--- src/rtl/button_conditioner.sv ---
// Two-channel push-button front end: synchronise, debounce and turn presses into
// single-cycle strobes with hold-to-auto-repeat; inc wins ties, dec is deferred one cycle.
module button_conditioner #(
  parameter int DEBOUNCE_CYCLES = 500000,
  parameter int HOLD_CYCLES     = 25000000,
  parameter int REPEAT_CYCLES   = 5000000,
  parameter bit ACTIVE_LOW      = 1'b1
) (
  input  logic clock,
  input  logic reset,
  input  logic inc_raw,
  input  logic dec_raw,
  output logic inc_pulse,
  output logic dec_pulse,
  output logic inc_level,
  output logic dec_level
);

  localparam int DW   = $clog2(DEBOUNCE_CYCLES);
  localparam int RMAX = (HOLD_CYCLES > REPEAT_CYCLES) ? HOLD_CYCLES : REPEAT_CYCLES;
  localparam int RW   = $clog2(RMAX);

  localparam logic [DW-1:0] D_LAST = DW'(DEBOUNCE_CYCLES - 1);
  localparam logic [RW-1:0] H_LAST = RW'(HOLD_CYCLES - 1);
  localparam logic [RW-1:0] R_LAST = RW'(REPEAT_CYCLES - 1);
  localparam logic [1:0]    INACTIVE = {ACTIVE_LOW, ACTIVE_LOW};

  typedef enum logic [1:0] {
    ST_IDLE   = 2'd0,
    ST_WAIT   = 2'd1,
    ST_REPEAT = 2'd2
  } rstate_t;

  // Channel index 0 is inc, 1 is dec.
  logic [1:0]    raw_in;
  logic [1:0]    s1;
  logic [1:0]    s2;
  logic [1:0]    pressed;
  logic [1:0]    level;
  logic [1:0]    raw_pulse;
  logic [DW-1:0] dcnt       [2];
  logic [RW-1:0] rcnt       [2];
  logic [RW-1:0] rcnt_next  [2];
  rstate_t       state      [2];
  rstate_t       state_next [2];
  logic          dec_pending;

  assign raw_in  = {dec_raw, inc_raw};
  assign pressed = s2 ^ INACTIVE;

  always_ff @(posedge clock) begin
    if (reset) begin
      s1 <= INACTIVE;
      s2 <= INACTIVE;
    end else begin
      s1 <= raw_in;
      s2 <= s1;
    end
  end

  // A level change is accepted only after DEBOUNCE_CYCLES consecutive disagreeing samples.
  always_ff @(posedge clock) begin
    for (int i = 0; i < 2; i++) begin
      if (reset) begin
        level[i] <= 1'b0;
        dcnt[i]  <= '0;
      end else if (pressed[i] == level[i]) begin
        dcnt[i] <= '0;
      end else if (dcnt[i] == D_LAST) begin
        level[i] <= pressed[i];
        dcnt[i]  <= '0;
      end else begin
        dcnt[i] <= dcnt[i] + DW'(1);
      end
    end
  end

  always_ff @(posedge clock) begin
    for (int i = 0; i < 2; i++) begin
      if (reset) begin
        state[i] <= ST_IDLE;
        rcnt[i]  <= '0;
      end else begin
        state[i] <= state_next[i];
        rcnt[i]  <= rcnt_next[i];
      end
    end
  end

  // Release beats terminal count, so no strobe is emitted on the release cycle.
  always_comb begin
    for (int i = 0; i < 2; i++) begin
      state_next[i] = state[i];
      rcnt_next[i]  = rcnt[i];
      raw_pulse[i]  = 1'b0;
      case (state[i])
        ST_IDLE: begin
          if (level[i]) begin
            raw_pulse[i]  = 1'b1;
            rcnt_next[i]  = '0;
            state_next[i] = ST_WAIT;
          end else begin
            rcnt_next[i] = '0;
          end
        end
        ST_WAIT: begin
          if (!level[i]) begin
            state_next[i] = ST_IDLE;
          end else if (rcnt[i] == H_LAST) begin
            raw_pulse[i]  = 1'b1;
            rcnt_next[i]  = '0;
            state_next[i] = ST_REPEAT;
          end else begin
            rcnt_next[i] = rcnt[i] + RW'(1);
          end
        end
        ST_REPEAT: begin
          if (!level[i]) begin
            state_next[i] = ST_IDLE;
          end else if (rcnt[i] == R_LAST) begin
            raw_pulse[i] = 1'b1;
            rcnt_next[i] = '0;
          end else begin
            rcnt_next[i] = rcnt[i] + RW'(1);
          end
        end
        default: begin
          state_next[i] = ST_IDLE;
          rcnt_next[i]  = '0;
        end
      endcase
    end
  end

  // Output strobes; a dec strobe colliding with inc is parked for exactly one cycle.
  always_ff @(posedge clock) begin
    if (reset) begin
      inc_pulse   <= 1'b0;
      dec_pulse   <= 1'b0;
      dec_pending <= 1'b0;
    end else begin
      inc_pulse <= raw_pulse[0];
      if (dec_pending) begin
        dec_pulse   <= 1'b1;
        dec_pending <= 1'b0;
      end else if (raw_pulse[0] && raw_pulse[1]) begin
        dec_pulse   <= 1'b0;
        dec_pending <= 1'b1;
      end else begin
        dec_pulse   <= raw_pulse[1];
        dec_pending <= 1'b0;
      end
    end
  end

  assign inc_level = level[0];
  assign dec_level = level[1];

endmodule

--- config.mk ---
export PLATFORM = asap7
export DESIGN_NAME = button_conditioner
export DESIGN_NICKNAME = d
export VERILOG_FILES = /design/src/rtl/button_conditioner.sv
export SDC_FILE = /design/constraint.sdc
export NUM_CORES = 1
export LEC_CHECK = 0
export BUFFER_PORTS_ARGS = -buffer_cell BUFx2_ASAP7_75t_R
export CAP_MARGIN = 10
export CORE_ASPECT_RATIO = 0.6
export CORE_MARGIN = 2
export CORE_UTILIZATION = 42
export CORNER = BC
export CTS_CLUSTER_DIAMETER = 15
export DETAILED_ROUTE_END_ITERATION = 16
export PLACE_DENSITY = 0.61
export SYNTH_ARGS = -nofsm -noshare
export SYNTH_HDL_FRONTEND = slang
export SYNTH_SLANG_ARGS = --single-unit
--- constraint.sdc ---
# times in ps, capacitances in fF
create_clock -name clock -period 230 [get_ports clock]
set_clock_uncertainty 15 [all_clocks]
set_input_delay 11.5 -clock clock [delete_from_list [all_inputs] [get_ports clock]]
set_output_delay 11.5 -clock clock [all_outputs]
set_load 1 [all_outputs]
==> results of run 1 <==
==> per-stage QoR <==
stage | cell area, sq um | utilization | instances | TNS [ps]
CTS | 78.7 | 0.516 | 669 | -5.67
global route | 79.0 | 0.518 | 672 | -26.1
detailed placement | 76.2 | 0.500 | 642 | -10.7
floorplan | 66.5 | - | 485 | -158
global placement | 76.2 | 0.500 | 642 | -3.34
finish | 79.0 | 0.518 | 672 | -3.13
==> layout make-up <==
type / count / area, sq um
Fill cell: 754 / 73.6
Multi-Input combinational cell: 341 / 34.6
Sequential cell: 101 / 29.5
Timing Repair Buffer: 114 / 10.0
Tap cell: 70 / 2.04
Clock buffer: 14 / 1.41
Inverter: 30 / 1.31
Clock inverter: 2 / 0.190
==> timing repair <==
item                                    4_1_cts  5_1_grt
gates resized for setup                       1        2
gates cloned                                  0        0
endpoints found under the setup margin        3       12
pin swaps                                     4       12
setup buffers                                 0        3
hold buffers                                 11        0
endpoints found under the hold margin        10        0
==> layout by cell type, fill, tap and decap left out, types with 3 or more instances in the layout <==
master	Yosys	final
AND2x2	27	26
AND3x1	77	77
AND4x1	8	8
AO21x1	5	5
BUFx2	12	20
BUFx3	1	91
BUFx4	0	9
BUFx4f	0	3
BUFx6f	0	5
DFFHQNx1	101	99
INVx1	30	30
NAND2x1	50	50
NOR2x1	8	8
OA211x2	4	4
OAI21x1	24	24
OR2x2	23	23
OR3x1	33	32
OR4x1	29	28
OR5x1	12	12
XNOR2x2	7	7
XOR2x2	22	22
==> worst max-delay path, stage by stage, from the launching register on <==
cell      delay [ps]
DFFHQNx1          41
OR4x1             30
OR3x1             23
OR3x2             31
BUFx6f            16
OR3x1             25
XOR2x2            26
AND2x2            14
==> path summary, 6_finish.rpt <==
check,end
max,rcnt[0][18]
min,state[0][0]
max reg2reg,rcnt[0][18]
min reg2reg,s2[0]
==> logic make-up after synthesis <==
kind of cell,after synthesis
AOI/OAI and AO/OA,40
buffers and inverters,43
DFF,101
xor gates and xnor gates,30
and+or+nand+nor,271
==> metal layers <==
| metal | wire length [microns] | vias up | global-route usage |
|---|---|---|---|
| M1 | - | 1913 | - |
| M2 | 576 | 2454 | 0.140 |
| M3 | 481 | 171 | 0.0861 |
| M4 | 77 | 27 | 0.0138 |
| M5 | 18 | 0 | 0.0105 |
| M6 | 0 | 0 | 0 |
| M7 | 0 | - | 0 |
==> flip-flops by register name, indices dropped and copies added, names as in the netlist <==
signal,count
dcnt,38
dec_pending,1
dec_pulse,1
inc_pulse,1
level,2
rcnt,50
s1,2
s2,2
state,4
==> power by group through the flow <==
stage / logic [mW] / registers (mW) / clock network, mW
final: 0.0147 / 0.659 / 0.366
after global routing: 0.0154 / 0.659 / 0.390
after CTS: 0.0147 / 0.659 / 0.373
after detailed placement: 0.0109 / 0.686 / 0
after global placement: 0.0109 / 0.686 / 0
after floorplan: 0.00736 / 0.686 / 0
==> results.txt, run 1 <==
The run finished, with violations left. The checks that failed: negative setup slack. The global-route wire length before repair is 1.94 mm. The number of levels the H-tree was split into came out at 3.

The synthesized design spends more area on one cell type than any other, namely DFFHQNx1. The die boundary width came out at approximately 20 microns. Cell internal power was estimated by the tool at a little over 0.8 mW.

The average size of a mapped cell came out at 0.136 sq um. After synthesis the cells add up to about 66 sq um. By instance count, the leading cell after synthesis is DFFHQNx1. The final weighted congestion in routability-driven placement is approximately 0.55. Dividing the final minimum period by the clock period gives 1.01. The wire length after detailed routing is roughly 1.2 mm.

The core footprint came out at ~150 sq um. The tightest min-delay check is of the in2reg type. The total number of vias is around 4600. The count of inserted antenna diode cells is 0.

The I/O pin count came out at 8. The layout-stage area growth over the synthesis result came out at 19.4%. For this run the aggregate overflow at the end of global routing stands at 0. The post-detailed-route count of antenna-violating nets came out at 0. In the synthesized netlist the async set-or-reset flop fraction comes to 0. Max-cap violations in this run came to 0. The smallest clock period supported by the final layout is computed as about 230 ps.

The first-pass detailed-route iteration total came out at 3. The number of cells produced by synthesis is 485. The synthesis warning total is 1.

The clock slew seen by the registers of the worst setup and hold paths came out at between 20 and 25 ps. The worst slew margin relative to its limit is 0.847. The sequential share of power came out at 0.634. Synthesis inferred slightly above 100 register bits.

The insertion delay to the later sink of the worst-skew pair came out at 50 ps. The per-cell via count in the routed design is around 6.8. The reg2reg setup slack is -2 ps. The transition time at the pin with the least slew margin is between 40 and 50 ps.

The setup path with the least slack is of type reg2reg. Of the post-synthesis cell area, the dominant cell type holds 0.445. After synthesis, the most frequently instantiated cells are DFFHQNx1, AND3x1, NAND2x1, OR3x1, INVx1. The layout net count is between 600 and 700. The adder-cell share of the synthesized area is 0.

The net switching share of the total power came out at 0.222. Yosys attributes the largest share of cell area to DFFHQNx1, AND3x1, NAND2x1. The complex-gate fraction of the synthesized area is 0.0725. The most critical setup path has its startpoint at rcnt[0][3].

The clock tree from TritonCTS is built. Setup repair after global routing could not meet its margin everywhere. The maximum net fanout on the critical path came out at 5.

The iteration-0 DRC count of the detailed router is about 180. The count of buffers from port buffering came out at 7. Of the total power, combinational logic draws 0.014. Of the total synthesized cell area, the portion taken by AND, OR, NAND and NOR gates is 0.375.

The power after layout came out at 1.04 mW. Clock tree synthesis found a total of around 100 sinks. The cell leakage power is 58.3 nW. The total DRC errors in the routed layout is 0. The endpoint required time on the critical path came out at 257 ps. The maximum VDD drop is 5440 uV. Of the total synthesized cell area, the portion taken by XOR and XNOR cells is 0.0729. The max-slew violation count is 0. The largest net degree at the start of global routing is 26.

In this run the most critical hold path is launched from reset. In this run the power spent charging and discharging nets is 0.231 mW. The fraction of final layout cells with drive strength greater than 1 came out at 0.369. The upper clock frequency limit is around 4300 MHz. The synthesized netlist contains 28 unique library cells. At the placement stage, the worst setup path has a slack of -5.98 ps. The die height came out at around 14 microns. The share of the Yosys chip area taken by registers is 0.445. The endpoint class of the critical path is a flop. For the worst flop-to-flop path, the logic depth is 7.

The number of hold violations in the final report is 0. The count of cells along the worst hold path came out at 5. Across every metal layer, demand over resource in global routing totals 0.0512. Hold timing on the final database bottoms out at a slack of around 1.2 ps. The number of global-route vias before repair is about 4200.

In the synthesized netlist the dominant register cell turns out to be DFFHQNx1. The power per unit of standard cell area is around 13000 mW/mm^2. Synthesis produced a netlist with a net count of ~500. The largest family of logic cells by synthesized area is simple AND/OR/NAND/NOR gates.

The detail-routed net length per standard cell came out at 1.72 microns. The site row count is 35. The count of endpoints failing setup in the final report is 2.

The tree is rooted in a BUFx4. The floorplan step defined a die boundary enclosing between 200 and 300 sq um. The post-detailed-placement half-perimeter wirelength is ~860 microns.

The starting utilization of the core area is 0.434. The kind of start point of the critical path is a flop. The part of the power in the clock network is 0.352.

Data arrives at the worst endpoint at 258 ps. The number of buffers created by CTS is 9. The startpoint identified for the worst register-to-register timing path is rcnt[0][3]. The final worst-path setup slack is -1.82 ps. The maximum root-to-sink buffer count came out at 2.
Power figures use the tool's default switching activity.
==> run 2: changes to the inputs <==
- CORE_ASPECT_RATIO: 0.6 -> 0.8
- CTS_CLUSTER_DIAMETER: 15 -> unset
==> run 2 against run 1 <==
Effect of this change:
- the flow still finishes with violations (negative setup slack)
- first-iteration DRC count shrank 46%
- flip-flop and latch count did not move
- routed wire length fell by 7.3%
- non-clock buffer count down 2
- clock power is 14% higher
- sequential power about the same
- via count fell by 2.6%
- final cell count up 1.2%
- register-to-register slack improved by 2 ps
- sequential share of layout area is 0.31 points lower
- utilization is 1.2 points higher
- critical endpoint is now rcnt[1][6]
==> results.txt, run 2 (synthesis gave the netlist of run 1 again) <==
The run finished, with violations left. The final reports fail on negative setup slack. Dividing the detail-routed via count by the number of cells gives between 6 and 7. The count of cells along the worst hold path is 6. The maximum root-to-sink buffer count came out at 2. For the pin with the worst max-slew slack, the measured transition is about 44 ps. The reg2reg setup slack came out at -0.2 ps. The die area came out at approximately 270 sq um.

The path class of the tightest hold or removal check is in2reg. The layout has ~800 filler cells. The count of inserted antenna diode cells came out at 0. TritonCTS built the clock tree. Leaving out fill and tap cells, the most frequent cell in the layout is DFFHQNx1.

The final worst-path setup slack is -0.155 ps. In the final layout, the share of cells above drive strength 1 is 0.365. The area growth from synthesis to layout is 20.4%. The count of buffers from port buffering came out at 7. The worst setup path is captured at a flop.

The worst setup path is launched from a flop. The data arrival time at the worst-slack endpoint is 264 ps. IR analysis of the VDD net gives a maximum drop of between 4000 and 5000 uV. The power per unit of standard cell area is approximately 14000 mW/mm^2.

The wire length after detailed routing is roughly 1.1 mm. The site row count is 40. The post-route worst hold slack came out at 6.59 ps.

The multi-input combinational cells in the finished layout cover a total of ~35 sq um. The count of maximum capacitance violations is 0. The final critical path time including I/O delays and setup came out at roughly 230 ps. Setup repair after global routing could not meet its margin everywhere. Summing all non-filler instances in the final layout gives an area of around 80 sq um. Headroom to the max-slew limit came out at 0.864. The die is 18.0 microns wide. The highest routing layer actually used is M5. The I/O pin count came out at 8. The M2 layer wirelength in the final routing is about 480 microns. The clock sink count is around 100. The setup path with the least slack is of type reg2reg. The layout net count came out at between 500 and 600. The largest registers in the layout are rcnt (50), dcnt (38), state (4). After detailed routing, the number of remaining DRC violations is 0. The routed length on M4 is between 60 and 70 microns. Clock-pin slew was measured on the worst setup and hold paths at between 20 and 25 ps. The detail route stage leaves a number of antenna-violating nets equal to 0. In this run the clock root is driven by a BUFx4. The first global-routing pass estimated roughly 1.8 mm of wire.

Once placement finished, the instance area stood at 75.9 sq um. The flip-flop count of the largest register, all copies and words added is 50. The library cells used most frequently in the layout, excluding fill and tap cells, are DFFHQNx1, BUFx3, AND3x1. Dividing the detail-routed wire length by the instance count gives ~1.6 microns. The worst-case reg-to-reg path depth came out at 8.

The max-slew violation count came out at 0. More flip-flops sit in one register than any other, and that register is rcnt. The total number of vias came out at roughly 4400.

The global-route usage over all layers came out at 0.0484. The M3 wire length came out at roughly 510 microns. The die height came out at 15.2 microns. The final weighted congestion in routability-driven placement is roughly 0.55. The global-route congestion overflow total came out at 0.

In the finished design, the share of the clock period the worst path needs comes to 1.00. The first-pass detailed-route iteration total came out at 4. The area used by sequential logic in the layout came out at slightly below 30 sq um.

The starting utilization of the core area came out at 0.440. The H-tree was split into 3 levels. The number of hold violations in the final report is 0. The insertion delay to the later sink of the worst-skew pair came out at roughly 50 ps. The endpoint required time on the critical path came out at ~260 ps. The maximum net fanout on the critical path came out at 25.

The largest net degree at the start of global routing came out at 26. Static timing analysis puts the maximum clock frequency at 4340 MHz. Setup violations remaining at the end of the flow were counted as 2.

The number of global-route vias before repair came out at about 4200. In this run the static leakage power is between 50 and 60 nW. Detailed placement ended at an HPWL of approximately 800 microns. The number of buffers created by CTS is 9. The core footprint is about 150 sq um. In this run, the number of DRC markers left after iteration 0 of detailed routing was roughly 100.
run 2: changes by cell type in the layout (fill, tap and decap cells not counted), sizes merged:
cell and delta:
INV +2, BUF -4
run 2: power by group:
group | total (mW) | internal, mW | switching, mW
registers | 0.659 | 0.658 | 0.000851
clock network | 0.419 | 0.192 | 0.227
logic | 0.0149 | 0.00783 | 0.00702
run 2: worst max-delay path, cell delays in order (launching register included):
cell and delay, ps:
DFFHQNx1 41, OR4x1 34, BUFx3 17, OR5x1 30, NOR2x1 13, OAI22x1 9
AO21x1 19, BUFx6f 17, AND2x2 24
run 2: path summary, 6_finish.rpt:
| path | from | end |
|---|---|---|
| setup / recovery | rcnt[1][3] | rcnt[1][6] |
| hold / removal | dec_raw | s1[1] |
| setup reg to reg | rcnt[1][3] | rcnt[1][6] |
| hold reg to reg | s1[0] | s2[0] |
run 2: final cells by class:
type,count,area share
flip-flops and latches,101,0.370
well taps,80,0.0293
clock buffers,12,0.0203
repair buffers,112,0.122
clock inverters,4,0.00403
multi-input cells,341,0.437
inverters,30,0.0165
run 2: layer usage:
layer	global-route usage	vias up
M7	0	-
M6	0	0
M5	0.0116	0
M4	0.0171	17
M3	0.0923	150
M2	0.115	2368
M1	-	1910
run 2: through the flow:
stage | power (mW) | cells | util | TNS (ps) | worst slack [ps]
3_3_place_gp | 0.697 | 646 | 0.505 | -17.9 | -5.61
4_1_cts | 1.10 | 677 | 0.525 | 0 | 0.267
2_1_floorplan | 0.694 | 485 | - | -158 | -31.4
3_5_place_dp | 0.697 | 646 | 0.505 | -36.4 | -8.66
6_report | 1.09 | 680 | 0.529 | -0.269 | -0.155
5_1_grt | 1.12 | 680 | 0.529 | -15.2 | -5.15
run 2: repair_timing:
action | 4_1_cts | 5_1_grt
setup endpoints to repair | 5 | 25
pin swaps | 1 | 15
endpoints found under the hold margin | 11 | 0
resized for setup | 1 | 7
setup buffers | 3 | 3
hold buffers | 12 | 0
==> run 3: changes to the inputs <==
--- a/config.mk
+++ b/config.mk
@@ -13,4 +13,5 @@
 export CORNER = BC
 export DETAILED_ROUTE_END_ITERATION = 16
+export HOLD_SLACK_MARGIN = 8.0
 export PLACE_DENSITY = 0.61
 export SYNTH_ARGS = -nofsm -noshare
==> constraint.sdc (replaced) <==
# times in ps, capacitances in fF
create_clock -name clock -period 230 [get_ports clock]
set_clock_uncertainty 15 [all_clocks]
set_input_delay 69 -clock clock [delete_from_list [all_inputs] [get_ports clock]]
set_output_delay 69 -clock clock [all_outputs]
set_load 1 [all_outputs]
==> run 3 against run 2 <==
Effect of this change:
- final area grew 0.49%
- non-clock buffer count grew 9
- global-route usage grew 0.20 points
- utilization grew 0.26 points
- clock power shrank 11%
- via count grew 0.74%
- setup slack gained 1.5 ps
- the run now ends clean
==> results.txt, run 3 (synthesis gave the netlist of run 1 again) <==
The run finished with clean final reports. The count of maximum capacitance violations came out at 0. The global-route usage over all layers is 0.0505. The layout net count is around 610. The post-detailed-placement half-perimeter wirelength came out at a little over 800 microns.

The register with the most flip-flops in the layout has 50 of them. The count of endpoints failing setup in the final report is 0. Counting stages on the worst path, the most repeated cell is OR5x1. The min-delay analysis places its worst path in the category reg2reg. After clock tree synthesis, the clock-pin slew on the worst setup and hold paths is about 21 ps. The power per unit of standard cell area came out at between 10000 and 15000 mW/mm^2. The worst slew margin relative to its limit is 0.856. The leading cell type in the layout, fill and taps excluded is BUFx3. The wire length after detailed routing came out at 1.10 mm. The count of buffers added on input and output ports is 7. The endpoint class of the critical path is a flop.

The maximum root-to-sink buffer count came out at 2. The most flop-heavy register is rcnt. The number of buffers created by CTS is 9. The endpoint required time on the critical path came out at 256 ps. The reg2reg setup slack is 1 ps. The routed length on M4 came out at approximately 54 microns. The max-slew violation count is 0. Walking the worst path, the cells encountered are OR5x1 -> OR5x1 -> OR4x1 -> BUFx3 -> XOR2x2 -> AND3x1. 8 I/O pins were placed. The worst-case reg-to-reg path depth came out at 6. The number of hold violations in the final report came out at 0.

The data arrival time at the worst-slack endpoint came out at 255 ps. CTS placed an instance of BUFx4 at the clock tree root. The count of cells along the worst hold path is 1. The library cells used most frequently in the layout, excluding fill and tap cells, are BUFx3, DFFHQNx1, AND3x1. In this run the core area contains 40 standard-cell rows. The worst register-to-register path begins at dcnt[1][4]. The longest individual stage delay on the worst path came out at 41 ps. The die covers between 200 and 300 sq um. For the pin with the worst max-slew slack, the measured transition is about 46 ps.

The total DRC errors in the routed layout is 0. The clock sink count came out at 101. The startpoint identified for the worst hold timing path is s1[0]. The number of levels the H-tree was split into is 3. The total number of vias is 4478. The die boundary width came out at roughly 18 microns. After the first detailed-routing iteration, the DRC count stood at between 60 and 70.

The power after layout is roughly 1.0 mW. The die height is ~15 microns. The core region is 150 sq um. Across all hold checks on the routed design, the worst slack comes to ~16 ps. The maximum net fanout on the critical path came out at 4. The maximum VDD drop is 4930 uV. The fraction of final layout cells with drive strength greater than 1 came out at 0.375. The critical path's slowest cell is DFFHQNx1. The number of global-route vias before repair was 4306.

The global-route congestion overflow total came out at 0. Setup repair after global routing could not meet its margin everywhere. The largest registers in the layout are rcnt (50), dcnt (38), state (4).

The upper clock frequency limit is approximately 4400 MHz. The final critical path time including I/O delays and setup came out at around 230 ps. Dividing the final minimum period by the clock period gives 0.994. In this run the static leakage power is about 60 nW. The post-detailed-route count of antenna-violating nets came out at 0. The congestion estimate from routability-driven global placement came to approximately 0.55.

The end of the worst hold path is s2[0]. The worst setup path is launched from a flop. The M3 wire length is approximately 520 microns. The largest net degree at the start of global routing is 17. After detailed routing, the number of vias per cell comes to approximately 6.5. TritonCTS built the clock tree. The end-of-flow core utilization is 0.532. The kind of cell with the highest combined delay along the critical path is simple AND/OR/NAND/NOR gates. The worst register-to-register path ends at dcnt[1][15].

The insertion delay to the later sink of the worst-skew pair came out at roughly 50 ps. The M2 layer wirelength in the final routing came out at ~510 microns. The critical path is of the reg2reg type.

The global-route wire length before repair came out at between 1.5 and 2 mm. The detail-routed net length per standard cell is between 1.5 and 2 microns. The layout-stage area growth over the synthesis result came out at 21.0%.

The initial utilization of the core area, before any placement, comes to 0.440. The count of inserted antenna diode cells came out at 0. The first-pass detailed-route iteration total is 4. The number of buffers and inverters on the critical path came out at 1.
run 3: repair_timing:
item	CTS	global route
endpoints found under the setup margin	9	15
pin swaps	6	13
hold buffers	0	0
setup buffers	6	12
resized for setup	0	3
run 3: per-stage QoR:
stage | setup TNS [ps] | cells | worst slack (ps) | cell area (sq um)
after global routing | -13.2 | 688 | -2.60 | 80.0
after CTS | -4.03 | 676 | -2.18 | 78.9
after global placement | -9.31 | 655 | -3.03 | 76.7
after floorplan | -158 | 485 | -31.4 | 66.5
after detailed placement | -21.2 | 655 | -4.44 | 76.7
final | 0 | 688 | 1.34 | 80.0
run 3: layout make-up:
type                       count  area [sq um]
fill                         792          70.4
multi-input combinational    341          34.5
sequential                   101          29.5
timing repair buffer         121          10.7
tap                           80          2.33
clock buffer                  13          1.46
inverter                      30          1.33
clock inverter                 2         0.190
run 3: how the worst max path moves through the flow:
stage,depth (start not counted),from,slack [ps],end
2_1_floorplan,6,dcnt[1][0],-31,dcnt[1][18]
3_3_place_gp,6,dcnt[1][2],-3,dcnt[1][18]
3_5_place_dp,7,rcnt[0][3],-4,rcnt[0][18]
4_1_cts,6,dcnt[1][2],-2,dcnt[1][15]
5_1_grt,7,rcnt[0][5],-3,rcnt[0][18]
6_report,6,dcnt[1][4],1,dcnt[1][15]
run 3: report_power, final:
part	internal (mW)	total (mW)	leakage (nW)	switching (mW)
sequential	0.658	0.659	16.6	0.000883
combinational	0.00599	0.0124	42.1	0.00639
clock	0.156	0.374	1.28	0.218
total	0.820	1.05	60.1	0.225
run 3: per-layer routing:
metal	GRT usage	part of all wire	up-vias
M7	0	0	-
M6	0	0	0
M5	0.0129	0.016	0
M4	0.0175	0.049	16
M3	0.0951	0.47	124
M2	0.121	0.46	2412
M1	-	-	1926
